**src/rtl/instruction_fetch_pkg.sv**
```systemverilog
// Shared types and constants for the instruction fetch stage.
// Defines the fetch-buffer entry layout and the ROM/instruction geometry.
package instruction_fetch_pkg;

  localparam logic [31:0] DEFAULT_RESET_PC = 32'h0000_0000;
  localparam int          IMEM_AW          = 7;
  localparam int          INSTR_W          = 32;
  localparam int          PC_W             = 32;

  typedef struct packed {
    logic [PC_W-1:0]    pc;
    logic [INSTR_W-1:0] instr;
  } fetch_entry_t;

  localparam int FETCH_ENTRY_W = $bits(fetch_entry_t);

endpackage

```
**src/rtl/fetch_buffer.sv**
```systemverilog
// Power-of-two FIFO of fetch entries with single-cycle flush; head shown combinationally.
// Zero added latency (written entry is visible the next cycle); push while full is legal only with a pop.
module fetch_buffer #(
  parameter int DEPTH = 2,
  parameter int W     = 64
) (
  input  logic         clk,
  input  logic         rst_n,
  input  logic         flush,
  input  logic         push_vld,
  input  logic [W-1:0] push_dat,
  input  logic         pop,
  output logic         head_vld,
  output logic         full,
  output logic [W-1:0] head_dat
);

  localparam int         PW      = (DEPTH > 1) ? $clog2(DEPTH) : 1;
  localparam logic [PW:0] DEPTH_C = (PW+1)'(DEPTH);

  logic [W-1:0]  mem_q [DEPTH];
  logic [PW-1:0] wr_ptr_q, wr_ptr_d;
  logic [PW-1:0] rd_ptr_q, rd_ptr_d;
  logic [PW:0]   count_q, count_d;
  logic          pop_eff;

  assign head_vld = (count_q != '0);
  assign full     = (count_q == DEPTH_C);
  assign pop_eff  = pop && head_vld;
  // Gated so the head reads as zero whenever nothing is buffered, including in reset.
  assign head_dat = head_vld ? mem_q[rd_ptr_q] : '0;

  always_comb begin
    wr_ptr_d = wr_ptr_q;
    rd_ptr_d = rd_ptr_q;
    count_d  = count_q;
    if (flush) begin
      wr_ptr_d = '0;
      rd_ptr_d = '0;
      count_d  = '0;
    end else begin
      if (push_vld) wr_ptr_d = wr_ptr_q + 1'b1;
      if (pop_eff)  rd_ptr_d = rd_ptr_q + 1'b1;
      case ({push_vld, pop_eff})
        2'b10:   count_d = count_q + 1'b1;
        2'b01:   count_d = count_q - 1'b1;
        default: count_d = count_q;
      endcase
    end
  end

  always_ff @(posedge clk or negedge rst_n) begin
    if (!rst_n) begin
      wr_ptr_q <= '0;
      rd_ptr_q <= '0;
      count_q  <= '0;
    end else begin
      wr_ptr_q <= wr_ptr_d;
      rd_ptr_q <= rd_ptr_d;
      count_q  <= count_d;
    end
  end

  always_ff @(posedge clk) begin
    if (push_vld && !flush) mem_q[wr_ptr_q] <= push_dat;
  end

endmodule

```
**src/rtl/instruction_fetch.sv**
```systemverilog
// Fetch stage: pc register drives the ROM, fetched {pc, instr} pairs queue for decode; redirect flushes.
// One-cycle fetch-to-present latency; pc stalls when the buffer is full and decode is not accepting.
module instruction_fetch
  import instruction_fetch_pkg::*;
#(
  parameter logic [31:0] RESET_PC  = DEFAULT_RESET_PC,
  parameter int          BUF_DEPTH = 2
) (
  input  logic               clk,
  input  logic               rst_n,
  output logic [IMEM_AW-1:0] imem_addr,
  input  logic [INSTR_W-1:0] imem_dout,
  input  logic               redirect_valid,
  input  logic [PC_W-1:0]    redirect_pc,
  output logic               if_valid,
  input  logic               if_ready,
  output logic [INSTR_W-1:0] if_instr,
  output logic [PC_W-1:0]    if_pc
);

  logic [PC_W-1:0] pc_q, pc_d;
  logic            enq, deq, buf_full;
  fetch_entry_t    wr_entry, head_entry;

  assign imem_addr = pc_q[IMEM_AW+1:2];
  assign wr_entry  = '{pc: pc_q, instr: imem_dout};
  assign deq       = if_valid && if_ready;

  // A full buffer can still take a new entry when the head leaves on the same edge.
  always_comb begin
    enq  = !redirect_valid && (!buf_full || deq);
    pc_d = pc_q;
    if (redirect_valid) pc_d = {redirect_pc[PC_W-1:2], 2'b00};
    else if (enq)       pc_d = pc_q + 32'd4;
  end

  always_ff @(posedge clk or negedge rst_n) begin
    if (!rst_n) pc_q <= RESET_PC;
    else        pc_q <= pc_d;
  end

  fetch_buffer #(
    .DEPTH (BUF_DEPTH),
    .W     (FETCH_ENTRY_W)
  ) u_fetch_buffer (
    .clk      (clk),
    .rst_n    (rst_n),
    .flush    (redirect_valid),
    .push_vld (enq),
    .push_dat (wr_entry),
    .pop      (deq),
    .head_vld (if_valid),
    .full     (buf_full),
    .head_dat (head_entry)
  );

  assign if_instr = head_entry.instr;
  assign if_pc    = head_entry.pc;

endmodule

```
**config.mk**
```make
export PLATFORM = asap7
export DESIGN_NAME = instruction_fetch
export DESIGN_NICKNAME = d
export VERILOG_FILES = /design/src/rtl/instruction_fetch_pkg.sv /design/src/rtl/fetch_buffer.sv /design/src/rtl/instruction_fetch.sv
export SDC_FILE = /design/constraint.sdc
export NUM_CORES = 1
export LEC_CHECK = 0
export ABC_AREA = 1
export ABC_CLOCK_PERIOD_IN_PS = 330
export BUFFER_PORTS_ARGS = -buffer_cell BUFx4_ASAP7_75t_R
export CAP_MARGIN = 40
export CORE_ASPECT_RATIO = 0.9
export CORE_MARGIN = 1
export CORE_UTILIZATION = 45
export CORNER = BC
export DETAILED_ROUTE_END_ITERATION = 10
export PLACE_DENSITY = 0.76
export SLEW_MARGIN = 20
export SYNTH_ARGS = -nofsm -noshare
export SYNTH_HDL_FRONTEND = slang
export SYNTH_HIERARCHICAL = 1
export SYNTH_MINIMUM_KEEP_SIZE = 0
export SYNTH_SLANG_ARGS = --single-unit
```
**constraint.sdc**
```tcl
# times in ps, capacitances in fF
create_clock -name clk -period 330 [get_ports clk]
set_input_delay 16.5 -clock clk [delete_from_list [all_inputs] [get_ports clk]]
set_output_delay 16.5 -clock clk [all_outputs]
set_load 1 [all_outputs]
```
# Word-level counts from Yosys, hierarchy flattened
# Memories as Yosys holds them, arrays and structs flattened.
# Index checks and enable logic that the tools add are counted.
# totals
ram_bits	128
mem_count	1
rom_bits	0
register_bits	36
wordCells	35
inputBits	68
latch_bits	0
# classes
multipliers	0
n_div	0
muxes	11
n_eq_ne	3
n_addsub	5
order_cmp	0
reduce_logical	11
bitwise	0
shifts	0
# mem_list
name	words	width	read_ports	rd_clocked_by_memory_dff	wr	line	text
u_fetch_buffer.mem_q	2	64	1	0	1	fetch_buffer.sv:21	logic [W-1:0] mem_q [DEPTH];
# ops
op	n
two-way mux 32 bit	2
two-way mux 64 bit	1
adder 32 x 3 -> 32 bit (second input constant)	1
two-way mux 1 bit	6
nonzero test 2 bit	3
== test 2 bit (second input constant)	2
logical AND 1 bit	4
case mux 2 bit (2 select lines)	1
nonzero test 3 bit	1
adder 1 bit (second input constant)	2
adder 2 x 1 -> 2 bit (second input constant)	1
== test 2 x 1 -> 1 bit (second input constant)	1
zero test 1 bit	2
two-way mux 2 bit	1
subtractor 2 x 1 -> 2 bit (second input constant)	1
logical OR 1 bit	1

# Depth between registers and ports, before layout
# Gate-level depths: netlist of the first run.
# logic_depth
ltp_word	7
ltp_mapped	14

# Hierarchy
# Netlist of the first run, hierarchy kept.
# by_module_without_submodules
mod	area_each_um2	n_inst	cells_each
fetch_buffer	92.335	1	793
instruction_fetch	37.048	1	305

# Least setup slack after synthesis of the first run
# Ideal clock, no wire load.
# synth_path
path_type	reg-to-reg
start	reg u_fetch_buffer.count_q[1]
end	mem u_fetch_buffer.mem_q[0][63]
setup_time_ps	15.0
t_arrival_ps	280.8
required_time_ps	315.0
path_slack_ps	34.2
path_buffers	6
period_less_slack_ps	295.8
path_stages_with_launch	15
cell_sequence	DFFASRHQNx1 > BUFx3 > NAND2x2 > BUFx4f > BUFx4f > NAND2x1 > AND2x2 > NOR2x1 > BUFx3 > INVx4 > OR3x2 > BUFx12f > BUFx12f > NOR2x1 > AO21x2
# synth_between
elab_chain_len	7
elab_cells_between_ends	9
classes_between	1 x eq/ne; 2 x mux; 6 x reduce/logical
# synth_lines
element	line	text
from (decl)	fetch_buffer.sv:24	logic [PW:0] count_q, count_d;
from (signal assigned)	fetch_buffer.sv:60	count_q <= count_d;
nonzero test 2 bit	fetch_buffer.sv:27	assign head_vld = (count_q != '0);
via if_valid	instruction_fetch.sv:15	output logic if_valid,
logical AND 1 bit	instruction_fetch.sv:27	assign deq = if_valid && if_ready;
logical OR 1 bit	instruction_fetch.sv:31	enq = !redirect_valid && (!buf_full || deq);
logical AND 1 bit	instruction_fetch.sv:31	
via enq	instruction_fetch.sv:22	logic enq, deq, buf_full;
logical AND 1 bit	fetch_buffer.sv:65	if (push_vld && !flush) mem_q[wr_ptr_q] <= push_dat;
two-way mux 1 bit	fetch_buffer.sv:65	
two-way mux 1 bit (not written as such)	fetch_buffer.sv:65	
to (decl)	fetch_buffer.sv:21	
# The timed path passes the listed nets, and every way through them passes these cells.

# Final worst setup path of the first run
# layout_path
start	reg u_fetch_buffer.count_q[1]
end	out if_instr[22]
# layout_between
elab_chain_len	2
# layout_lines
element	line	text
nonzero test 2 bit	fetch_buffer.sv:27	
two-way mux 64 bit	fetch_buffer.sv:31	assign head_dat = head_vld ? mem_q[rd_ptr_q] : '0;
to (decl)	instruction_fetch.sv:17	output logic [INSTR_W-1:0] if_instr,
# No other way between the ends.

==> metrics.md, run 1 <==
| Metric | Value |
|---|---|
| Die area | `359 sq um` |
| Final Skew | `4.31 ps` |
| Vias | `9436` |
| Root buf cell | `BUFx4` |
| GP Congestion | `0.548` |
| Nature of the critical path startpoint | `flip-flop` |
| Worst min path class | `in -> reg` |
| Fin area | `161 sq um` |
| Share of cells above drive strength 1 | `40.0%` |
| Seq cells post-synth | `162` |
| Crit path cell chain | `NAND2x2 -> BUFx3 -> BUFx16f -> OA21x2 -> OA21x2 -> BUFx4` |
| Cell Rows | `59` |
| Delay-heaviest family, CP | `buffers and inverters` |
| Worst VDD drop | `~6.6 mV` |
| Largest net degree at the start of global routing | `49` |
| CORE AREA | `284 sq um` |
| Area grow syn2layout | `24.7%` |
| Final hold vios | `0` |
| DR pass1 iterations | `4` |
| Clock buffer count from CTS | `17` |
| F_max | `approximately 3500 MHz` |
| CTS tree | `built` |
| Clk buf depth | `2` |
| Diodes inserted | `0` |
| Post-CTS setup buffer count | `0` |
| Worst-case hold slack | `1.52 ps` |
| Slew headroom | `61.8%` |
| Maxcap violations | `0` |
| Share of the synthesized area in the top cell type | `28.8%` |
| CP Class | `reg -> out` |
| Post-route setup TNS | `0 ps` |
| Total global-route track usage | `approximately 9.0%` |
| Antenna Violating Nets Remaining | `0` |
| Drc violations | `0` |
| Die Wd | `19.9 microns` |
| CP Data Required Time | `between 300 and 400 ps` |
| Post-synth ARST share | `a little over a fifth` |
| CP max-delay cell | `DFFASRHQNx1` |
| Status | `complete, no violations` |
| Clk Latency, worst-skew pair | `63 ps` |
| Register area share after synthesis | `38.8%` |
| Crit Reg-Reg Startpoint | `u_fetch_buffer/count_q[1]` |
| Tmin final | `286 ps` |
| Starting DRT DRC Count | `189` |
| Avg Vias per Cell | `6.21` |
| Worst-margin pin slew | `122 ps` |
| Leak pwr | `slightly above 90 nW` |
| Die Height | `between 15 and 20 microns` |
| Mapped cell area | `129 sq um` |
| Initial Util | `a little under half` |
| Main synth FF type | `DFFHQNx1` |
| Synth area leaders | `DFFHQNx1, NOR2x1, OA21x2, DFFASRHQNx1, INVx1` |
| Top cell type by total area after synthesis | `DFFHQNx1` |
| Hold path startpoint | `imem_dout[20]` |
| IO Port Bufs | `137` |
| Synth top cells by count | `INVx1, NOR2x1, OA21x2, DFFHQNx1, AO21x1` |
| Htree depth | `4` |
| CTS sink cnt | `162` |
| Total gr overflow | `0` |
| Syn avg cell area | `0.118 sq um` |
| Fin nets | `around 1.5k` |
| Vias in the first global route | `8863` |
| Pwr/cell area | `24200 mW/mm^2` |
| Crit path capture type | `primary output` |
| Most frequent CP cell | `OA21x2` |
| WP data arrival | `270 ps` |
| Critical path fanouts, max | `45` |
| # setup viols final | `0` |
| Per-cell routed wire length | `1.71 microns` |
| CP max stage delay | `about 63 ps` |
| Yosys warns | `33` |
| WL final | `2.60 mm` |
| Post-Synthesis Cells | `1098` |
| Io pins | `140` |
| Beginning of the critical path | `u_fetch_buffer/count_q[1]` |
| DP Wirelength | `1.73 mm` |
| CP Buf/Inv Count | `3` |
| Placed Area | `roughly 140 sq um` |
| RSZ-0062 raised after global routing | `false` |
| Post-route clock period utilization | `approximately 87%` |
| Clock slew seen by the registers of the worst setup and hold paths | `13 ps` |
| First-pass GRT wire length | `4.19 mm` |
| Max-slew violations | `0` |
| Distinct cell type count after synthesis | `37` |
| Most frequent cell after synthesis | `INVx1` |
==> flip-flops by register name, summed over array words and instances, names as in the netlist <==
register	count
pc_q	30
u_fetch_buffer/rd_ptr_q	1
u_fetch_buffer/wr_ptr_q	1
u_fetch_buffer/mem_q	128
u_fetch_buffer/count_q	2
==> cell usage in the layout (no fill, tap or decap), drive strengths merged, types with 2 or more instances in the layout <==
| cell | instances |
|---|---|
| AO22 | 9 |
| OAI21 | 20 |
| TIEHI | 34 |
| NOR2 | 181 |
| NAND2 | 64 |
| INV | 256 |
| TIELO | 2 |
| NOR3 | 2 |
| AOI22 | 3 |
| OA211 | 2 |
| AND3 | 8 |
| OA21 | 134 |
| CKINVDC | 5 |
| AO21 | 145 |
| BUF | 323 |
| AOI21 | 17 |
| DFFHQN | 128 |
| DFFASRHQN | 34 |
| XOR2 | 9 |
| AND2 | 4 |
| NAND3 | 11 |
| OR2 | 3 |
==> final cells by class <==
cell class,instances,area (sq um)
tap,118,3.44
timing repair buffer,304,27.8
sequential,162,50.2
inverter,248,11.0
clock buffer,19,3.72
tie,36,1.57
clock inverter,13,2.42
multi-input combinational,619,61.2
fill,1492,122
==> final timing paths <==
kind                                                to  slack, ps  cells after the start
setup / recovery                          if_instr[22]         44                      6
hold / removal             u_fetch_buffer/mem_q[1][20]          2                      5
setup reg to reg            u_fetch_buffer/mem_q[0][1]         45                      9
hold reg to reg            u_fetch_buffer/mem_q[1][25]         45                      2
max in group asynchronous      u_fetch_buffer/wr_ptr_q        287                      4
min in group asynchronous                      pc_q[9]         12                      4
==> through the flow <==
stage	setup WS, ps	power [W]	cells	utilization, %
after floorplan	34.2	0.00279	1131	-
after global placement	49.8	0.00319	1335	50.5
after detailed placement	45.7	0.00321	1338	50.9
after CTS	43.5	0.00393	1519	56.9
after global routing	33.6	0.00404	1519	56.9
final	44.0	0.00391	1519	56.9
==> worst min-delay path, delay by kind of cell <==
kind | cells | cell delay, ps
buf+inv | 3 | 36
simple gates | 1 | 9
compound gates | 1 | 13
==> layer usage <==
layer  wire length [microns]  GRT usage [%]
M6                         0              0
M3                      1250           18.3
M4                       239           2.66
M5                        51           1.43
M2                      1060           21.3
M7                         0              0
==> cell families after synthesis <==
logic type             share of synthesized area [%]
other                                          0.101
AO/OA/AOI/OAI                                   26.2
flip-flops                                      38.8
AND/OR/NAND/NOR                                 19.9
XOR/XNOR                                        1.12
buffers and inverters                           13.9
==> where the power goes <==
part	internal [W]	total [W]	switching, W
Clock	0.000347	0.000683	0.000336
Sequential	0.00125	0.00137	0.000118
Combinational	0.00106	0.00186	0.000800
==> repair_timing <==
item                      4_1_cts  5_1_grt
hold endpoints to repair      129        0
gates resized for setup         0        0
hold buffers                  149        0
No activity file was read; power rests on OpenSTA's default activity.
==> inputs of run 2 (changes only) <==
--- a/config.mk
+++ b/config.mk
@@ -6,7 +6,7 @@
 export NUM_CORES = 1
 export LEC_CHECK = 0
 export ABC_AREA = 1
-export ABC_CLOCK_PERIOD_IN_PS = 330
+export ABC_CLOCK_PERIOD_IN_PS = 355
 export BUFFER_PORTS_ARGS = -buffer_cell BUFx4_ASAP7_75t_R
 export CAP_MARGIN = 40
 export CORE_ASPECT_RATIO = 0.9
==> constraint.sdc (replaced) <==
# times in ps, capacitances in fF
create_clock -name clk -period 355 [get_ports clk]
set_input_delay 17.75 -clock clk [delete_from_list [all_inputs] [get_ports clk]]
set_output_delay 17.75 -clock clk [all_outputs]
set_load 1 [all_outputs]
==> run 2 against run 1 <==
Effect of this change: final cell count fell by 0.59%; via count fell by 0.32%; sequential share of layout area rose by 0.065 points; worst hold slack got worse by 0.95 ps; register-to-register slack improved by 9.7 ps; critical endpoint is now u_fetch_buffer/mem_q[1][54]; largest cell class unchanged.
==> metrics.md, run 2 (synthesis results as in run 1) <==
| Metric | Value |
|---|---|
| Status | `complete, no violations` |
| Switch share | `31.7% (-0.35 points)` |
| Tmin final | `300 ps` |
| Clk buf depth | `2 (unchanged)` |
| Per-cell routed wire length | `1.70 microns (-0.72%)` |
| Critical path fanouts, max | `20 (-56%)` |
| CP max-delay cell | `DFFASRHQNx1` |
| Root buf cell | `BUFx4` |
| WP data arrival | `360 ps (+90 ps)` |
| Max-slew violations | `0 (unchanged)` |
| WL final | `2.57 mm (-1.3%)` |
| Post-route clock period utilization | `between 80% and 90%` |
| Final hold vios | `0 (unchanged)` |
| GRT M4 Usage | `2.62% (-0.044 points)` |
| Die Wd | `19.9 microns (unchanged)` |
| # setup viols final | `0 (unchanged)` |
| Largest net degree at the start of global routing | `48 (-2.0%)` |
| CTS tree | `built` |
| Clk pwr share | `18.6% (+1.1 points)` |
| Diodes inserted | `0 (unchanged)` |
| Delay-heaviest family, CP | `simple AND/OR/NAND/NOR gates` |
| Slew headroom | `60.3% (-1.6 points)` |
| Io pins | `140 (unchanged)` |
| Vias | `9406 (-0.32%)` |
| Antenna Violating Nets Remaining | `0 (unchanged)` |
| Vias in the first global route | `8818 (-0.51%)` |
| Area grow syn2layout | `24.5%` |
| CORE AREA | `284 sq um (unchanged)` |
| Switching power total | `0.00117 W (-6.9%)` |
| Comb power frac | `46.8% (-0.8 points)` |
| Post-Route Utilization | `56.7% (-0.12 points)` |
| Max reg flops | `128 (unchanged)` |
| CP Class | `reg -> reg` |
| CP Buf/Inv Count | `3 (unchanged)` |
| Crit path cell chain | `INVx1 -> NOR2x1 -> AND2x2 -> NOR2x1 -> BUFx3 -> NAND2x2 -> BUFx3 -> NOR2x1 -> AO21x1` |
| Clock slew seen by the registers of the worst setup and hold paths | `15 ps (about the same)` |
| Htree depth | `4 (unchanged)` |
| Worst min path class | `in -> async` |
| CTS sink cnt | `162 (unchanged)` |
| Worst-margin pin slew | `127 ps (+4.96 ps)` |
| Die Height | `18.1 microns (unchanged)` |
| RSZ-0062 raised after global routing | `false` |
| Most frequent CP cell | `NOR2x1` |
| Final Skew | `4.75 ps (+0.441 ps)` |
| F_max | `roughly 3300 MHz` |
| Most frequent cells in the layout | `INVx1, NOR2x1, BUFx2` |
| Total global-route track usage | `8.85% (-0.11 points)` |
| GP Congestion | `0.544 (-0.73%)` |
| Fin nets | `1447 (-0.62%)` |
| DR pass1 iterations | `4 (unchanged)` |
| Busiest grt layer | `M2` |
| Sequential Power Share | `34.6% (-0.3 points)` |
| Crit path capture type | `flip-flop` |
| Nature of the critical path startpoint | `flip-flop` |
| Most common cell after layout, fill and taps aside | `INVx1` |
| Total gr overflow | `0 (unchanged)` |
| Pint | `0.00251 W (-5.5%)` |
| DP Wirelength | `1.75 mm (+0.88%)` |
| Share of cells above drive strength 1 | `39.7% (-0.39 points)` |
| Avg Vias per Cell | `6.23 (+0.28%)` |
| Leak pwr | `90.2 nW (-0.76%)` |
| Cell Rows | `59 (unchanged)` |
| Fillers | `1443 (-3.3%)` |
| GR Util M3 | `17.6% (-0.70 points)` |
| IO Port Bufs | `137 (unchanged)` |
| CP max stage delay | `63 ps (about the same)` |
| Reg2reg setup slack | `55 ps (+10 ps)` |
| Worst VDD drop | `6.21 mV (-5.5%)` |
| Drc violations | `0 (unchanged)` |
| Top Registers | `u_fetch_buffer/mem_q x128, pc_q x30, u_fetch_buffer/count_q x2` |
| GR Util M2 | `21.4% (+0.16 points)` |
| Post-CTS setup buffer count | `0 (unchanged)` |
| Post-route setup TNS | `0 ps (unchanged)` |
| Pwr/cell area | `22900 mW/mm^2 (-5.7%)` |
| Reg with most FFs | `u_fetch_buffer/mem_q` |
| Worst-case hold slack | `0.567 ps (-0.948 ps)` |
| Maxcap violations | `0 (unchanged)` |
| Die area | `359 sq um (unchanged)` |
| Clk Latency, worst-skew pair | `64 ps (about the same)` |
| Clock buffer count from CTS | `17 (unchanged)` |
| CP Data Required Time | `415 ps (+101 ps)` |
| Initial Util | `45.6% (unchanged)` |
| First-pass GRT wire length | `4.15 mm (-1.1%)` |
| Starting DRT DRC Count | `159 (-16%)` |
[run 2: layout make-up]
cell class	instances	area [sq um]	area share, %
clock buffers	20	4.27	2.65
clock inverters	12	2.54	1.58
inverters	248	11.0	6.84
multi-input cells	619	61.2	38.0
flip-flops and latches	162	50.2	31.2
well taps	118	3.44	2.14
tie cells	36	1.57	0.978
repair buffers	295	26.8	16.6
[run 2: power groups by stage]
stage | clock network, W | registers [W] | logic, W
after CTS | 0.000688 | 0.00128 | 0.00173
final | 0.000684 | 0.00127 | 0.00172
after detailed placement | 0 | 0.00130 | 0.00168
after global placement | 0 | 0.00130 | 0.00166
after global routing | 0.000709 | 0.00129 | 0.00180
after floorplan | 0 | 0.00128 | 0.00131
[run 2: final timing paths]
kind / from / to / cells after the start
max in group asynchronous: rst_n / pc_q[29] / 3
max: u_fetch_buffer/count_q[0] / u_fetch_buffer/mem_q[1][54] / 9
min reg2reg: u_fetch_buffer/mem_q[1][57] / u_fetch_buffer/mem_q[1][57] / 2
min in group clk: imem_dout[9] / u_fetch_buffer/mem_q[1][9] / 5
max reg2reg: u_fetch_buffer/count_q[0] / u_fetch_buffer/mem_q[1][54] / 9
min: rst_n / pc_q[9] / 3
[run 2: repair_timing]
action / CTS / global route
hold endpoints to repair: 129 / 4
gates resized for setup: 0 / 0
hold buffers: 136 / 4
[run 2: per-stage QoR]
stage	instance area (sq um)	setup WS, ps	std cells	power [W]
finish	161	54.8	1510	0.00368
CTS	161	56.8	1506	0.00369
floorplan	131	59.2	1131	0.00259
global placement	143	58.1	1335	0.00295
global route	161	42.0	1510	0.00380
detailed placement	144	52.8	1338	0.00298
[run 2: per-layer routing]
metal / vias to the layer above / share of wire [%] / routed length [microns]
M2: 4961 / 42 / 1070
M3: 480 / 48 / 1220
M7: - / 0 / 0
M4: 68 / 9.0 / 230
M6: 0 / 0 / 0
M1: 3895 / - / -
M5: 2 / 1.9 / 48
[run 2: worst register-to-register path: stages, from the launching register on]
cell         delay [ps]
DFFASRHQNx1          63
INVx1                24
NOR2x1               18
AND2x2               25
NOR2x1               17
BUFx3                36
NAND2x2              42
BUFx3                38
NOR2x1               19
AO21x1               17
==> inputs of run 3 (changes only) <==
--- a/config.mk
+++ b/config.mk
@@ -6,7 +6,7 @@
 export NUM_CORES = 1
 export LEC_CHECK = 0
 export ABC_AREA = 1
-export ABC_CLOCK_PERIOD_IN_PS = 355
+export ABC_CLOCK_PERIOD_IN_PS = 290
 export BUFFER_PORTS_ARGS = -buffer_cell BUFx4_ASAP7_75t_R
 export CAP_MARGIN = 40
 export CORE_ASPECT_RATIO = 0.9
==> constraint.sdc (replaced) <==
# times in ps, capacitances in fF
create_clock -name clk -period 290 [get_ports clk]
set_input_delay 14.5 -clock clk [delete_from_list [all_inputs] [get_ports clk]]
set_output_delay 14.5 -clock clk [all_outputs]
set_load 1 [all_outputs]
==> run 3 against run 2 <==
Effect of this change: first-iteration DRC count shrank 28%; via count increased by 1.3%; cell area up 0.78%; count of clock-buffer cells in the layout grew 5; sequential share of layout area fell by 0.24 points; setup slack got worse by 47 ps; non-clock buffer count increased by 17; die area did not move; clock power rose by 39%; sequential power grew 23%; worst hold slack improved by 2.6 ps; register-to-register slack worse by 47 ps; critical path type unchanged; largest power group unchanged.
==> metrics.md, run 3 (synthesis results as in run 1) <==
| Metric | Value |
|---|---|
| Status | `complete, no violations` |
| Hold path startpoint | `redirect_pc[24]` |
| Worst min path class | `in -> reg` |
| Reg area | `50.2 sq um (unchanged)` |
| Critical R2R Capture | `u_fetch_buffer/mem_q[1][20]` |
| Final hold vios | `0 (unchanged)` |
| Worst-margin pin slew | `124 ps (-3.00 ps)` |
| Dpl cells | `1341 (+0.22%)` |
| Clk Latency, worst-skew pair | `63 ps (about the same)` |
| DP Wirelength | `1.77 mm (+1.3%)` |
| Crit Reg-Reg Startpoint | `u_fetch_buffer/count_q[0]` |
| Per-cell routed wire length | `1.71 microns (+0.47%)` |
| CP Class | `reg -> reg` |
| Starting DRT DRC Count | `114 (-28%)` |
| Crit path capture type | `flip-flop` |
| CTS sink cnt | `162 (unchanged)` |
| DR pass1 iterations | `6 (+2)` |
| Vias in the first global route | `9031 (+2.4%)` |
| Diodes inserted | `0 (unchanged)` |
| Final Skew | `4.28 ps (-0.467 ps)` |
| Most frequent cells in the layout | `INVx1, NOR2x1, BUFx2` |
| Htree depth | `4 (unchanged)` |
| Tmin final | `282 ps (-18.3 ps)` |
| Vias | `9528 (+1.3%)` |
| Sequential Power Share | `33.6% (-1.0 points)` |
| Die area | `359 sq um (unchanged)` |
| Clk buf depth | `2 (unchanged)` |
| Reg2reg setup slack | `8 ps (-47 ps)` |
| Area of the multi-input gates | `61.2 sq um (unchanged)` |
| # setup viols final | `0 (unchanged)` |
| Reg with most FFs | `u_fetch_buffer/mem_q` |
| First-pass GRT wire length | `4.25 mm (+2.4%)` |
| Top Registers | `u_fetch_buffer/mem_q x128, pc_q x30, u_fetch_buffer/count_q x2` |
| Die Height | `18.1 microns (unchanged)` |
| Maxcap violations | `0 (unchanged)` |
| CTS tree | `built` |
| FF-to-FF path depth | `9 (unchanged)` |
| Post-route clock period utilization | `97.2% (+13 points)` |
| Final Instance Count excl. Fillers | `1527 (+1.1%)` |
| Hold EP | `pc_q[24]` |
| Drc violations | `0 (unchanged)` |
| IO Port Bufs | `137 (unchanged)` |
| Slew headroom | `61.2% (+0.94 points)` |
| Max-slew violations | `0 (unchanged)` |
| Switch share | `30.5% (-1.2 points)` |
| Cell depth of the worst min-delay path | `6` |
| Share of cells above drive strength 1 | `40.4% (+0.73 points)` |
| Io pins | `140 (unchanged)` |
| Switching power total | `0.00141 W (+21%)` |
| CP Data Required Time | `348 ps (-66 ps)` |
| Leak pwr | `92.0 nW (+2.0%)` |
| GP Congestion | `0.545 (about the same)` |
| Total global-route track usage | `9.05% (+0.20 points)` |
| Max reg flops | `128 (unchanged)` |
| Largest net degree at the start of global routing | `48 (unchanged)` |
| WL final | `2.61 mm (+1.6%)` |
| Fin nets | `1464 (+1.2%)` |
| Nature of the critical path startpoint | `flip-flop` |
| WP data arrival | `340 ps (-20 ps)` |
| Area grow syn2layout | `25.4%` |
| F_max | `3550 MHz (+6.5%)` |
| Fin area | `162 sq um (+0.78%)` |
| Initial Util | `45.6% (unchanged)` |
| Fillers | `1468 (+1.7%)` |
| CORE AREA | `284 sq um (unchanged)` |
| RSZ-0062 raised after global routing | `false` |
| Critical path fanouts, max | `46 (+130%)` |
| Worst VDD drop | `6.84 mV (+10%)` |
| Clock slew seen by the registers of the worst setup and hold paths | `14 ps (about the same)` |
| Pwr/cell area | `28500 mW/mm^2 (+25%)` |
| Placed Area | `144 sq um (about the same)` |
| Pint | `0.00321 W (+28%)` |
| Post-route setup TNS | `0 ps (unchanged)` |
| Die Wd | `19.9 microns (unchanged)` |
| Most common cell after layout, fill and taps aside | `INVx1` |
| Cell Rows | `59 (unchanged)` |
| Root buf cell | `BUFx4` |
| Avg Vias per Cell | `6.24 (+0.17%)` |
| Comb power frac | `45.9% (-0.9 points)` |
| Clock buffer count from CTS | `17 (unchanged)` |
| Total gr overflow | `0 (unchanged)` |
| Antenna Violating Nets Remaining | `0 (unchanged)` |
| Clk pwr share | `20.5% (+1.9 points)` |
==> run 3: cell count changes in the layout (fill, tap and decap cells not counted), sizes merged <==
cell	previous run	this run
INV	254	253
CKINVDC	6	2
BUF	315	337
==> run 3: worst max-delay path: stages (launching register included) <==
cell and delay, ps:
DFFASRHQNx1 51, INVx1 20, NOR2x1 18, AND2x2 25, NOR2x1 16, BUFx3 36
NAND2x2 31, BUFx6f 34, NOR2x1 13, AO21x1 17
==> run 3: routing by layer <==
metal,vias to the layer above,global-route usage (%),wire (microns)
M1,3929,-,-
M2,5049,21.6,1070
M3,473,18.2,1240
M4,77,2.58,242
M5,0,1.90,56
M6,0,0,0
M7,-,0,0
==> run 3: worst max path at each step <==
stage                         startpoint                          end  cells after the start  slack [ps]
2_1_floorplan  u_fetch_buffer/count_q[1]  u_fetch_buffer/mem_q[0][63]                     14           1
3_3_place_gp   u_fetch_buffer/count_q[1]  u_fetch_buffer/mem_q[0][55]                      9          15
3_5_place_dp   u_fetch_buffer/count_q[1]  u_fetch_buffer/mem_q[0][55]                      9          12
4_1_cts        u_fetch_buffer/count_q[1]                 if_instr[27]                      6           8
5_1_grt        u_fetch_buffer/count_q[1]                 if_instr[27]                      6         0.9
6_report       u_fetch_buffer/count_q[0]  u_fetch_buffer/mem_q[1][20]                      9           8
==> run 3: stage by stage <==
| stage | hold slack, ps | setup WS [ps] | power (W) | utilization (%) |
|---|---|---|---|---|
| global placement | 27.9 | 15.2 | 0.00363 | 50.5 |
| finish | 3.17 | 8.07 | 0.00463 | 57.2 |
| CTS | 0.446 | 7.65 | 0.00464 | 57.1 |
| detailed placement | 27.9 | 12.1 | 0.00365 | 50.8 |
| floorplan | -2.40 | 1.28 | 0.00317 | - |
| global route | 1.20 | 0.858 | 0.00477 | 57.2 |
==> run 3: cell type report <==
cell class	instances	area share (%)
inverter	248	6.78
clock inverter	7	0.737
multi-input combinational	619	37.7
tap	118	2.12
clock buffer	25	3.53
timing repair buffer	312	17.2
sequential	162	30.9
tie	36	0.970
==> run 3: power by group through the flow <==
| stage | logic (W) | clock network, W | registers, W |
|---|---|---|---|
| floorplan | 0.00161 | 0 | 0.00156 |
| global placement | 0.00205 | 0 | 0.00158 |
| detailed placement | 0.00206 | 0 | 0.00158 |
| CTS | 0.00212 | 0.000958 | 0.00156 |
| global route | 0.00222 | 0.000985 | 0.00157 |
| finish | 0.00212 | 0.000949 | 0.00156 |
==> run 3: timing repair <==
| action | in CTS | in global routing |
|---|---|---|
| endpoints found under the setup margin | 0 | 30 |
| setup buffers | 0 | 2 |
| hold endpoints to repair | 129 | 0 |
| gates resized for setup | 0 | 0 |
| hold buffers | 152 | 0 |
